===== src/rtl/div_ctrl.sv =====
`default_nettype none
// ============================================================================
//  Module      : div_ctrl
//  Description : Sequencer for a shift-subtract divider (2N-bit / N-bit).
//                Drives LOAD/SHIFT/SUB, flags overflow, pulses Done.
//  Revision    : 1.0 - initial release
// ============================================================================
module div_ctrl #(
    parameter int N = 4
) (
    input  logic       CLK,
    input  logic       RST,
    input  logic       ST,
    input  logic       C,
    output logic       LOAD,
    output logic       SHIFT,
    output logic       SUB,
    output logic       BUSY,
    output logic       Done,
    output logic       V,
    output logic [1:0] STATE
);

    localparam int CW = (N > 1) ? $clog2(N) : 1;
    localparam logic [CW-1:0] c_cnt_init = CW'(N - 1);

    typedef enum logic [1:0] {
        S_IDLE = 2'd0,
        S_CHK  = 2'd1,
        S_LOOP = 2'd2,
        S_DONE = 2'd3
    } state_t;

    state_t        r_state, w_next;
    logic [CW-1:0] r_cnt, w_cnt_next;
    logic          r_sub_last, w_sub_last_next;
    logic          r_v, w_v_next;
    logic          r_done;
    logic          w_load, w_shift, w_sub;

    always_ff @(posedge CLK) begin
        if (RST) begin
            r_state    <= S_IDLE;
            r_cnt      <= '0;
            r_sub_last <= 1'b0;
            r_v        <= 1'b0;
            r_done     <= 1'b0;
        end else begin
            r_state    <= w_next;
            r_cnt      <= w_cnt_next;
            r_sub_last <= w_sub_last_next;
            r_v        <= w_v_next;
            r_done     <= (w_next == S_DONE);
        end
    end

    always_comb begin
        w_next          = r_state;
        w_cnt_next      = r_cnt;
        w_sub_last_next = r_sub_last;
        w_v_next        = r_v;
        w_load          = 1'b0;
        w_shift         = 1'b0;
        w_sub           = 1'b0;
        case (r_state)
            S_IDLE: begin
                if (ST) begin
                    w_load   = 1'b1;
                    w_v_next = 1'b0;
                    w_next   = S_CHK;
                end
            end
            S_CHK: begin
                // Upper half already >= divisor means the quotient cannot fit.
                if (C) begin
                    w_v_next = 1'b1;
                    w_next   = S_DONE;
                end else begin
                    w_shift         = 1'b1;
                    w_cnt_next      = c_cnt_init;
                    w_sub_last_next = 1'b0;
                    w_next          = S_LOOP;
                end
            end
            S_LOOP: begin
                // C is ignored right after a SUB so SUBs never run back-to-back.
                if (C && !r_sub_last) begin
                    w_sub           = 1'b1;
                    w_sub_last_next = 1'b1;
                end else if (r_cnt != '0) begin
                    w_shift         = 1'b1;
                    w_cnt_next      = r_cnt - CW'(1);
                    w_sub_last_next = 1'b0;
                end else begin
                    w_next = S_DONE;
                end
            end
            S_DONE: begin
                w_next = S_IDLE;
            end
            default: begin
                w_next = S_IDLE;
            end
        endcase
    end

    assign LOAD  = w_load  & ~RST;
    assign SHIFT = w_shift & ~RST;
    assign SUB   = w_sub   & ~RST;
    assign BUSY  = (r_state != S_IDLE);
    assign Done  = r_done;
    assign V     = r_v;
    assign STATE = r_state;

endmodule
`default_nettype wire


===== config.mk =====
export PLATFORM = asap7
export DESIGN_NAME = div_ctrl
export DESIGN_NICKNAME = d
export VERILOG_FILES = /design/src/rtl/div_ctrl.sv
export SDC_FILE = /design/constraint.sdc
export NUM_CORES = 1
export LEC_CHECK = 0
export BUFFER_PORTS_ARGS = -buffer_cell BUFx4_ASAP7_75t_R
export CAP_MARGIN = 20
export CORE_AREA = 1 1 5.1 5.3
export CORNER = TC
export DETAILED_ROUTE_END_ITERATION = 6
export DIE_AREA = 0 0 6.1 6.3
export MAX_ROUTING_LAYER = M5
export SLEW_MARGIN = 20
export SYNTH_ARGS = -nofsm -noshare
export SYNTH_HDL_FRONTEND = slang
export SYNTH_SLANG_ARGS = --single-unit

===== constraint.sdc =====
# times in ps, capacitances in fF
create_clock -name CLK -period 190 [get_ports CLK]
set_input_delay 9.5 -clock CLK [delete_from_list [all_inputs] [get_ports CLK]]
set_output_delay 9.5 -clock CLK [all_outputs]
set_load 5 [all_outputs]

[After elaboration in Yosys (flattened, before gate mapping)]
Index checks and enable logic that the tools add are counted.
Word-level totals
  register bits: 7
  input bits: 4
  output and inout port bits: 8
  logic and storage cells: 54
Operators by class
  $add $sub $neg: 1
  equal/unequal tests: 10
  multiplexer cells: 24
  bitwise logic cells: 4
  reductions and logical operators: 10
Operators with widths (count)
  $mux W1: 13
  $mux W2: 6
  $ne A2 B2 Y1 const B: 5
  $pmux W2 S4: 1
  $reduce_bool A2 Y1: 4
  $eq A2 B2 Y1 const B: 3
  $pmux W1 S2: 3
  $reduce_and A3 Y1: 2
  $pmux W2 S2: 1
  $reduce_and A4 Y1: 1
  $and A1 B1 Y1: 3
  $ne A3 B3 Y1 const B: 1
  $eq A2 B1 Y1 const B: 1
  $logic_not A2 Y1: 1
  $sub A2 B1 Y2 const B: 1
  $logic_and A1 B1 Y1: 1
  $logic_not A1 Y1: 1
  $not A1 Y1: 1

[Depth between registers and ports, before layout]
Gate-level depths: netlist of the first run.
  depth after elaboration: 5
  depth in mapped cells: 4
  gate-level depth less buffers: 3

[Worst setup path after synthesis of the first run]
Ideal clock, no wire load.
  kind: flip-flop to flip-flop
  from: register r_state[0] (netlist: STATE[0])
  to: register r_state[0] (netlist: STATE[0])
  arrival: 164.7 ps
  required time: 170.0 ps
  path slack: 5.3 ps
  stages on the path, launching flop included: 4
  buffers on the path: 1
  cell sequence: DFFHQNx1 > BUFx2 > AND4x1 > OA31x2
Between the ends
  longest elaborated chain between the ends: 3
  elaborated cells on any way between the ends: 8
  those cells by class: eq/ne (3); mux (4); reduce/logical (1)
RTL lines
  start: declaration: RTL line 34  | state_t r_state, w_next;
  start signal: assignment: RTL line 49  | r_state <= w_next;
  $mux W2: RTL line 90  | end else if (r_cnt != '0) begin
  $mux W2: RTL line 87  | if (C && !r_sub_last) begin
  $pmux W2 S4 *: RTL line 65  | case (r_state)
Every way passes the cells marked *; elsewhere a longest branch is shown, timed or not.
A chain may end at the register's enable or synchronous reset.

[Worst setup path after layout of the first run]
  from: register r_state[0] (netlist: STATE[0])
  to: output port SHIFT
Between the ends
  longest elaborated chain between the ends: 3
  elaborated cells on any way between the ends: 4
  those cells by class: eq/ne (2); mux (1); bitwise (1)
RTL lines
  $eq A2 B2 Y1 / $eq A2 B1 Y1 (equally long branches): RTL line 65
  $pmux W1 S2 *: RTL line 65
  $and A1 B1 Y1 *: RTL line 108  | assign SHIFT = w_shift & ~RST;
  end: declaration: RTL line 16  | output logic SHIFT,
Marked as above.

==> out/metrics.yaml, run 1 <==
floorplan:
  chipWidth_um: 6.10
  coreArea_um2: 16.4
  die-height_um: 6.30
  die-area_um2: 38.4
  pin_count: 12
  rows: 15
  start_util_pct: 38.9
finish:
  design_area_um2: 10.5
  drive_above_1_share_pct: 64.6
  syn_to_final_growth_pct: 63.7
  fillerInstances: 99
  n_antenna_cell: 0
  num-nets-final: 84
  regArea_um2: 2.06
  multiInputGateArea_um2: 3.66
detailed_routing:
  dr_total_vias: 533
  drt-total-wl_um: 133
  drtIter0Drc: 5
  drc: 0
  wl_per_cell_um: 1.22
  via_per_inst: 4.89
  first_pass_iters: 2
  ant_nets: 0
timing:
  skew_ps: 1.87
  final.setup.tns_ps: -86.1
  fin_crit_sh_pct: 116
  finalHoldViolCount: 0
  slew_headroom_pct: 83.5
  drv_slew: 0
  rsz0062_at_grt: "true"
  period_minus_slack_ps: 220
  setup_viol: 6
  fmaxAchievable_mhz: 4550
  worst_slack_ps: -29.7
  worst_pin_slew_ps: 52.6
placement:
  io_buffers: 11
  placed_cell_area_um2: 8.72
  hpwlAfterDp_um: 88.4
  gp_congestion: 0.538
clocking:
  cts_max_level: 1
  cts_buffer_depth: 2
  cts_tree: "built"
  cts_buffers: 3
  clk_latency_ps: 38
  path_clk_slew_ps: 16
  clockRootBuffer: "BUFx2"
  cts_num_sinks: 7
critical_path:
  setup.worst_path.start_class: "register"
  crit_chain: "BUFx6f > OR3x1 > AOI21x1 > BUFx6f"
  rrSetupSlack_ps: -7
  critPathRequiredTime_ps: 181
  endpoint_kind: "primary output"
  crit_type: "register to primary output"
  cp_slowest_cell: "DFFHQNx1"
  r2r_cells: 5
  cpMostUsedCell: "BUFx6f"
  path_max_fanout: 4
  slowest_delay_ps: 69
  r2r_end: "r_cnt[1]"
  arrival_ps: 210
  regToRegStartpoint: "STATE[0]"
logic_synthesis:
  synth_fp_nets: 51
  synth.distinct_cells: 23
  syn_inst: 47
  yosys.area.top_type: "DFFHQNx1"
  synth_top_area_share_pct: 32.0
  yosys-top-cells-area: "DFFHQNx1 (32%), OA31x2 (10%), AOI221x1 (6.4%)"
  ys_seq_elements: 7
  yosysWarnings: 1
  avgSynthCellArea_um2: 0.136
  synth_area_um2: 6.39
  ys_seq_area_share_pct: 32.0
pwr:
  ir_worst_vdd_v: 0.00434
  p_per_area_nw_per_um2: 18100
  p_leak_uw: 0.0111
  finalPower_uw: 189
global_route:
  gr-total-overflow: 0
  grt_usage_pct: 6.36
  grt_pass1_wl_um: 222
  grt_pass1_vias: 557
  grt_max_degree: 8
min_path:
  whs_endpoint: "V"
  min_delay_path_depth: 3
  hp-start: "ST"
  hold_class: "input port to register"
run_status:
  violations: "negative setup slack"
  status: "finished, violations left"
run:
  drv_cap: 0
registers in the layout, indices dropped and copies added, names as in the netlist:
register / cells
V: 1
Done: 1
STATE: 2
r_sub_last: 1
r_cnt: 2
cells in the mapped netlist:
cell type,instances
OA31x2,3
OR3x1,1
INVx2,1
AND2x4,1
INVx4,1
OA221x2,1
XOR2x2,1
INVx1,6
BUFx2,1
AND4x2,1
NOR2x1,1
BUFx6f,1
OR4x1,1
DFFHQNx1,7
AND4x1,2
OA21x2,2
AOI221x1,2
AND2x2,3
NAND2x1,3
AOI21x1,2
AO21x1,2
BUFx4f,1
AND3x1,3
cells in the final DEF (no fill, tap or decap):
| master | netlist | final |
|---|---|---|
| OA31x2 | 3 | 3 |
| INVx2 | 1 | 1 |
| BUFx4 | 0 | 6 |
| AND4x1 | 2 | 2 |
| DFFHQNx1 | 7 | 6 |
| OR3x1 | 1 | 1 |
| AND2x4 | 1 | 1 |
| INVx1 | 6 | 6 |
| AOI221x1 | 2 | 2 |
| NAND2x2 | 0 | 1 |
| AND4x2 | 1 | 1 |
| NAND2x1 | 3 | 2 |
| BUFx4f | 1 | 1 |
| INVx4 | 1 | 1 |
| BUFx2 | 1 | 5 |
| XOR2x2 | 1 | 1 |
| AO21x1 | 2 | 2 |
| NOR2x1 | 1 | 1 |
| DFFHQNx2 | 0 | 1 |
| BUFx6f | 1 | 6 |
| AND2x2 | 3 | 3 |
| AOI21x1 | 2 | 2 |
| BUFx3 | 0 | 17 |
| AND3x1 | 3 | 3 |
| OA21x2 | 2 | 2 |
| OR4x1 | 1 | 1 |
| OA221x2 | 1 | 1 |
cell families after synthesis:
| logic type | share of synthesized area [%] |
|---|---|
| and+or+nand+nor | 24.0 |
| AOI/OAI and AO/OA | 29.9 |
| buffers and inverters | 11.6 |
| DFF | 32.0 |
| xor gates and xnor gates | 2.51 |
power breakdown:
part           internal, uW  switching (uW)
clock                  21.2            18.2
combinational          51.0            40.1
sequential             52.7            5.92
critical path, delay by kind of cell, from the launching register on:
family / cells / cell delay, ps
AOI/OAI and AO/OA: 1 / 18
buffers and inverters: 2 / 50
DFF: 1 / 69
and+or+nand+nor: 1 / 34
final cells by class:
| type | instances | share of cell area [%] |
|---|---|---|
| tap | 30 | 8.37 |
| clock buffer | 4 | 2.79 |
| multi-input combinational | 29 | 35.0 |
| inverter | 8 | 3.91 |
| sequential | 7 | 19.7 |
| timing repair buffer | 31 | 30.3 |
worst max-delay path by stage:
stage	end	from	slack [ps]	cells after the start
6_report	SHIFT	STATE[0]	-30	4
4_1_cts	SHIFT	STATE[0]	-27	4
3_3_place_gp	SHIFT	r_cnt[0]	0.1	4
2_1_floorplan	STATE[0]	STATE[0]	5	3
5_1_grt	SHIFT	STATE[0]	-36	4
3_5_place_dp	SHIFT	r_cnt[0]	0.8	4
metal layers:
layer | vias to the layer above | track usage, % | wire length (um)
M1 | 226 | - | -
M3 | 21 | 9.11 | 64
M4 | 8 | 2.52 | 9
M6 | 0 | - | 0
M2 | 278 | 8.96 | 52
M5 | 0 | 3.59 | 6
M7 | - | - | 0
per-stage QoR:
| step | instances | setup WS [ps] | hold slack [ps] | utilization [%] |
|---|---|---|---|---|
| after floorplan | 47 | 5.30 | 4.21 | - |
| after global placement | 92 | 0.118 | 32.5 | 53.2 |
| after detailed placement | 92 | 0.816 | 32.6 | 53.2 |
| after CTS | 105 | -27.3 | 5.12 | 61.7 |
| after global routing | 109 | -36.2 | 5.47 | 63.7 |
| final | 109 | -29.7 | 5.86 | 63.7 |
timing repair:
action / CTS / global route
setup buffers: 8 / 6
pin swaps: 2 / 6
endpoints found under the hold margin: 3 / 0
endpoints found under the setup margin: 4 / 7
hold buffers: 1 / 0
resized for setup: 13 / 1
Power figures use the tool's default switching activity.
==> inputs of run 2 (changes only) <==
--- a/config.mk
+++ b/config.mk
@@ -11,7 +11,6 @@
 export CORNER = TC
 export DETAILED_ROUTE_END_ITERATION = 6
 export DIE_AREA = 0 0 6.1 6.3
-export MAX_ROUTING_LAYER = M5
 export SLEW_MARGIN = 20
 export SYNTH_ARGS = -nofsm -noshare
 export SYNTH_HDL_FRONTEND = slang
==> out/metrics.yaml, run 2 (synthesis results as in run 1) <==
run_status:
  status: "finished, violations left"
  violations: "negative setup slack"
critical_path:
  path_max_fanout: 4
  crit_type: "register to primary output"
  arrival_ps: 215
  endpoint_kind: "primary output"
  critPathRequiredTime_ps: 181
  setup.worst_path.start_class: "register"
floorplan:
  die-area_um2: 38.4
  die-height_um: 6.30
  start_util_pct: 38.9
  coreArea_um2: 16.4
  chipWidth_um: 6.10
  rows: 15
  pin_count: 12
clocking:
  cts_buffer_depth: 2
  cts_max_level: 1
  path_clk_slew_ps: 16
  cts_num_sinks: 7
  cts_tree: "built"
  clockRootBuffer: "BUFx2"
  clk_latency_ps: 38
  cts_buffers: 3
placement:
  gp_congestion: 0.485
  io_buffers: 11
  hpwlAfterDp_um: 89.1
  dp_cells: 92
global_route:
  grt_max_degree: 8
  grt_usage_pct: 5.06
  grt_pass1_vias: 557
  gr-total-overflow: 0
  grt_pass1_wl_um: 234
timing:
  worst_slack_ps: -34.6
  fin_crit_sh_pct: 118
  worst_pin_slew_ps: 52.2
  setup_viol: 5
  finalHoldViolCount: 0
  whs_ps: 5.76
  drv_slew: 0
  rsz0062_at_grt: "true"
  slew_headroom_pct: 83.7
  period_minus_slack_ps: 225
  fmaxAchievable_mhz: 4450
  skew_ps: 1.82
detailed_routing:
  drtIter0Drc: 5
  drt-total-wl_um: 146
  drc: 0
  first_pass_iters: 2
  dr_total_vias: 561
  wl_per_cell_um: 1.34
  ant_nets: 0
  via_per_inst: 5.15
finish:
  num-nets-final: 84
  n_antenna_cell: 0
  mostFrequentLayoutCells: "BUFx3 (14), BUFx6f (8), BUFx4 (7)"
  final_common_cell: "BUFx3"
  syn_to_final_growth_pct: 67.6
  layout.cells.non_filler: 109
  drive_above_1_share_pct: 65.8
pwr:
  p_per_area_nw_per_um2: 18300
  switchingPower_uw: 66.4
  p_int_uw: 130
  finalPower_uw: 196
  comb_power_share_pct: 49.9
  ir_worst_vdd_v: 0.00450
  p_leak_uw: 0.0114
  seqPwrFrac_pct: 30.1
  swShare_pct: 33.9
  power_frac_clock_pct: 20.0
run:
  drv_cap: 0
min_path:
  hold_class: "input port to register"
==> run 2: cell count changes in the layout (fill, tap and decap cells not counted) <==
cell | previous run | this run
AND3x4 | 0 | 1
BUFx3 | 17 | 14
BUFx6f | 6 | 8
AND3x1 | 3 | 2
BUFx4 | 6 | 7
==> run 2: worst paths after layout <==
path	slack [ps]	from	end	depth (start not counted)
worst max register to register	-1	STATE[0]	STATE[0]	4
worst min-delay path	6	RST	V	3
worst min register to register	72	V	V	2
worst max-delay path	-35	r_cnt[0]	SHIFT	4
==> run 2: power by group through the flow <==
stage / clock, uW / combinational [uW] / sequential [uW]
floorplan: 0 / 50.4 / 57.6
global placement: 0 / 69.9 / 60.5
detailed placement: 0 / 69.7 / 60.7
CTS: 39.8 / 87.7 / 59.1
global route: 41.9 / 101 / 59.4
finish: 39.2 / 97.9 / 59.0
==> run 2: cell type report <==
cell class              count  area (um^2)
clock buffers               4        0.292
fillers                   102         5.70
inverters                   8        0.408
multi-input cells          29         3.78
flip-flops and latches      7         2.06
well taps                  30        0.875
repair buffers             31         3.30
==> run 2: repair_timing <==
item / 4_1_cts / 5_1_grt
pin swaps: 4 / 6
setup buffers: 8 / 8
gates resized for setup: 13 / 8
hold endpoints to repair: 3 / 0
endpoints found under the setup margin: 4 / 8
hold buffers: 1 / 0
==> run 2: per-stage QoR <==
| step | utilization (%) | setup TNS [ps] | instance area [um^2] | worst slack (ps) |
|---|---|---|---|---|
| 3_3_place_gp | 53.2 | 0 | 8.72 | 0.236 |
| 3_5_place_dp | 53.2 | 0 | 8.72 | 1.92 |
| 2_1_floorplan | - | 0 | 6.39 | 5.30 |
| 4_1_cts | 61.7 | -79.7 | 10.1 | -32.9 |
| 5_1_grt | 65.2 | -116 | 10.7 | -41.4 |
| 6_report | 65.2 | -84.4 | 10.7 | -34.6 |
==> run 2: critical path, cell delays in order (launching register included) <==
cell and delay [ps]:
DFFHQNx1 62, AND2x2 29, OR4x1 45, AOI21x1 18, BUFx6f 22
==> run 2: metal layers <==
layer | vias to the layer above | wire [um] | track usage, %
M7 | - | 0 | 0
M6 | 0 | 0 | 0
M5 | 0 | 7 | 3.26
M4 | 11 | 12 | 2.64
M3 | 27 | 74 | 9.36
M2 | 297 | 52 | 9.78
M1 | 226 | - | -
==> inputs of run 3 (changes only) <==
--- a/config.mk
+++ b/config.mk
@@ -7,10 +7,9 @@
 export LEC_CHECK = 0
 export BUFFER_PORTS_ARGS = -buffer_cell BUFx4_ASAP7_75t_R
 export CAP_MARGIN = 20
-export CORE_AREA = 1 1 5.1 5.3
+export CORE_UTILIZATION = 35
 export CORNER = TC
 export DETAILED_ROUTE_END_ITERATION = 6
-export DIE_AREA = 0 0 6.1 6.3
 export SLEW_MARGIN = 20
 export SYNTH_ARGS = -nofsm -noshare
 export SYNTH_HDL_FRONTEND = slang
==> out/metrics.yaml, run 3 (synthesis results as in run 1) <==
timing:
  skew_ps: 2.48
  fin_crit_sh_pct: 114
  period_minus_slack_ps: 216
  slew_headroom_pct: 84.1
  fmaxAchievable_mhz: 4640
  worst_pin_slew_ps: 50.9
  setup_viol: 5
  finalHoldViolCount: 0
  final.setup.tns_ps: -64.5
  rsz0062_at_grt: "true"
  drv_slew: 0
  worst_slack_ps: -25.7
clocking:
  cts_num_sinks: 7
  cts_buffers: 3
  cts_max_level: 1
  clk_latency_ps: 38
  cts_buffer_depth: 2
  cts_tree: "built"
  clockRootBuffer: "BUFx2"
  path_clk_slew_ps: 15
finish:
  mostFrequentLayoutCells: "BUFx3 (13), BUFx6f (9), DFFHQNx1 (6), INVx1 (6), BUFx4 (6)"
  drive_above_1_share_pct: 63.6
  fillerInstances: 107
  num-nets-final: 82
  fin_util_pct: 61.1
  n_antenna_cell: 0
  final_common_cell: "BUFx3"
  layout.cells.non_filler: 107
  syn_to_final_growth_pct: 63.2
floorplan:
  rows: 15
  start_util_pct: 37.4
  die-height_um: 6.27
  coreArea_um2: 17.1
  die-area_um2: 39.3
  pin_count: 12
  chipWidth_um: 6.27
placement:
  gp_congestion: 0.472
  hpwlAfterDp_um: 90.3
  dp_cells: 92
  pre_cts_ws_ps: 3.01
  io_buffers: 11
pwr:
  finalPower_uw: 191
  ir_worst_vdd_v: 0.00506
  p_leak_uw: 0.0110
  p_per_area_nw_per_um2: 18300
detailed_routing:
  via_per_inst: 4.93
  drc: 0
  drt-total-wl_um: 129
  drtIter0Drc: 3
  ant_nets: 0
  first_pass_iters: 3
  wl_per_cell_um: 1.21
  dr_total_vias: 527
critical_path:
  regToRegStartpoint: "STATE[0]"
  cp_slowest_cell: "DFFHQNx1"
  crit_chain: "BUFx6f > OR3x1 > AOI21x1 > BUFx6f"
  rrSetupSlack_ps: -4
  setup.worst_path.start_class: "register"
  r2r_cells: 5
  slowest_delay_ps: 68
  path_max_fanout: 4
  arrival_ps: 206
  endpoint_kind: "primary output"
  critPathRequiredTime_ps: 181
  cpMostUsedCell: "BUFx6f"
  crit_type: "register to primary output"
  r2r_end: "STATE[0]"
global_route:
  grt_pass1_vias: 543
  grt_pass1_wl_um: 218
  grt_usage_pct: 4.37
  gr-total-overflow: 0
  grt_max_degree: 8
min_path:
  whs_endpoint: "V"
  hold_class: "input port to register"
  min_delay_path_depth: 3
  hp-start: "RST"
run:
  drv_cap: 0
run_status:
  violations: "negative setup slack"
  status: "finished, violations left"
run 3: cell count changes in the layout (fill, tap and decap cells not counted), sizes merged:
cell  previous run  this run
BUF             35        33
run 3: worst max path at each step:
stage | end | startpoint | depth (start not counted)
2_1_floorplan | STATE[0] | STATE[0] | 3
3_3_place_gp | SHIFT | r_sub_last | 4
3_5_place_dp | SHIFT | r_sub_last | 4
4_1_cts | SHIFT | STATE[0] | 4
5_1_grt | SHIFT | STATE[0] | 4
6_report | SHIFT | STATE[0] | 4
run 3: power by group:
group,switching [uW],internal [uW]
combinational,41.3,52.8
sequential,5.86,52.8
clock,17.0,21.2
total,64.1,127
run 3: layer usage:
| metal | routed length, um | up-vias | GRT usage [%] |
|---|---|---|---|
| M2 | 43 | 271 | 7.55 |
| M6 | 0 | 0 | 0 |
| M3 | 65 | 27 | 8.51 |
| M7 | 0 | - | 0 |
| M1 | - | 222 | - |
| M5 | 4 | 0 | 1.58 |
| M4 | 15 | 7 | 3.92 |
run 3: per-stage QoR:
stage | hold WS (ps) | cell area [um^2]
final | 6.34 | 10.4
after global routing | 5.33 | 10.4
after CTS | 6.08 | 10.1
after detailed placement | 32.4 | 8.78
after global placement | 32.3 | 8.78
after floorplan | 4.21 | 6.39
run 3: area by class of cell:
cell class	instances	area, um^2	share of cell area (%)
multi-input combinational	29	3.66	35.1
sequential	7	2.06	19.7
clock buffer	4	0.292	2.80
inverter	8	0.408	3.92
timing repair buffer	29	3.13	30.1
tap	30	0.875	8.39
run 3: what timing repair did:
| item | in CTS | in global routing |
|---|---|---|
| endpoints found under the setup margin | 5 | 6 |
| hold endpoints to repair | 3 | 0 |
| cloned | 0 | 0 |
| resized for setup | 14 | 4 |
| hold buffers | 1 | 0 |
| setup buffers | 7 | 6 |
| pin swaps | 4 | 4 |
run 3: worst max-delay path: cells and delay by family (launching register included):
kind	cells	cell delay (ps)
buf+inv	2	50
flops	1	68
compound gates	1	16
simple gates	1	34
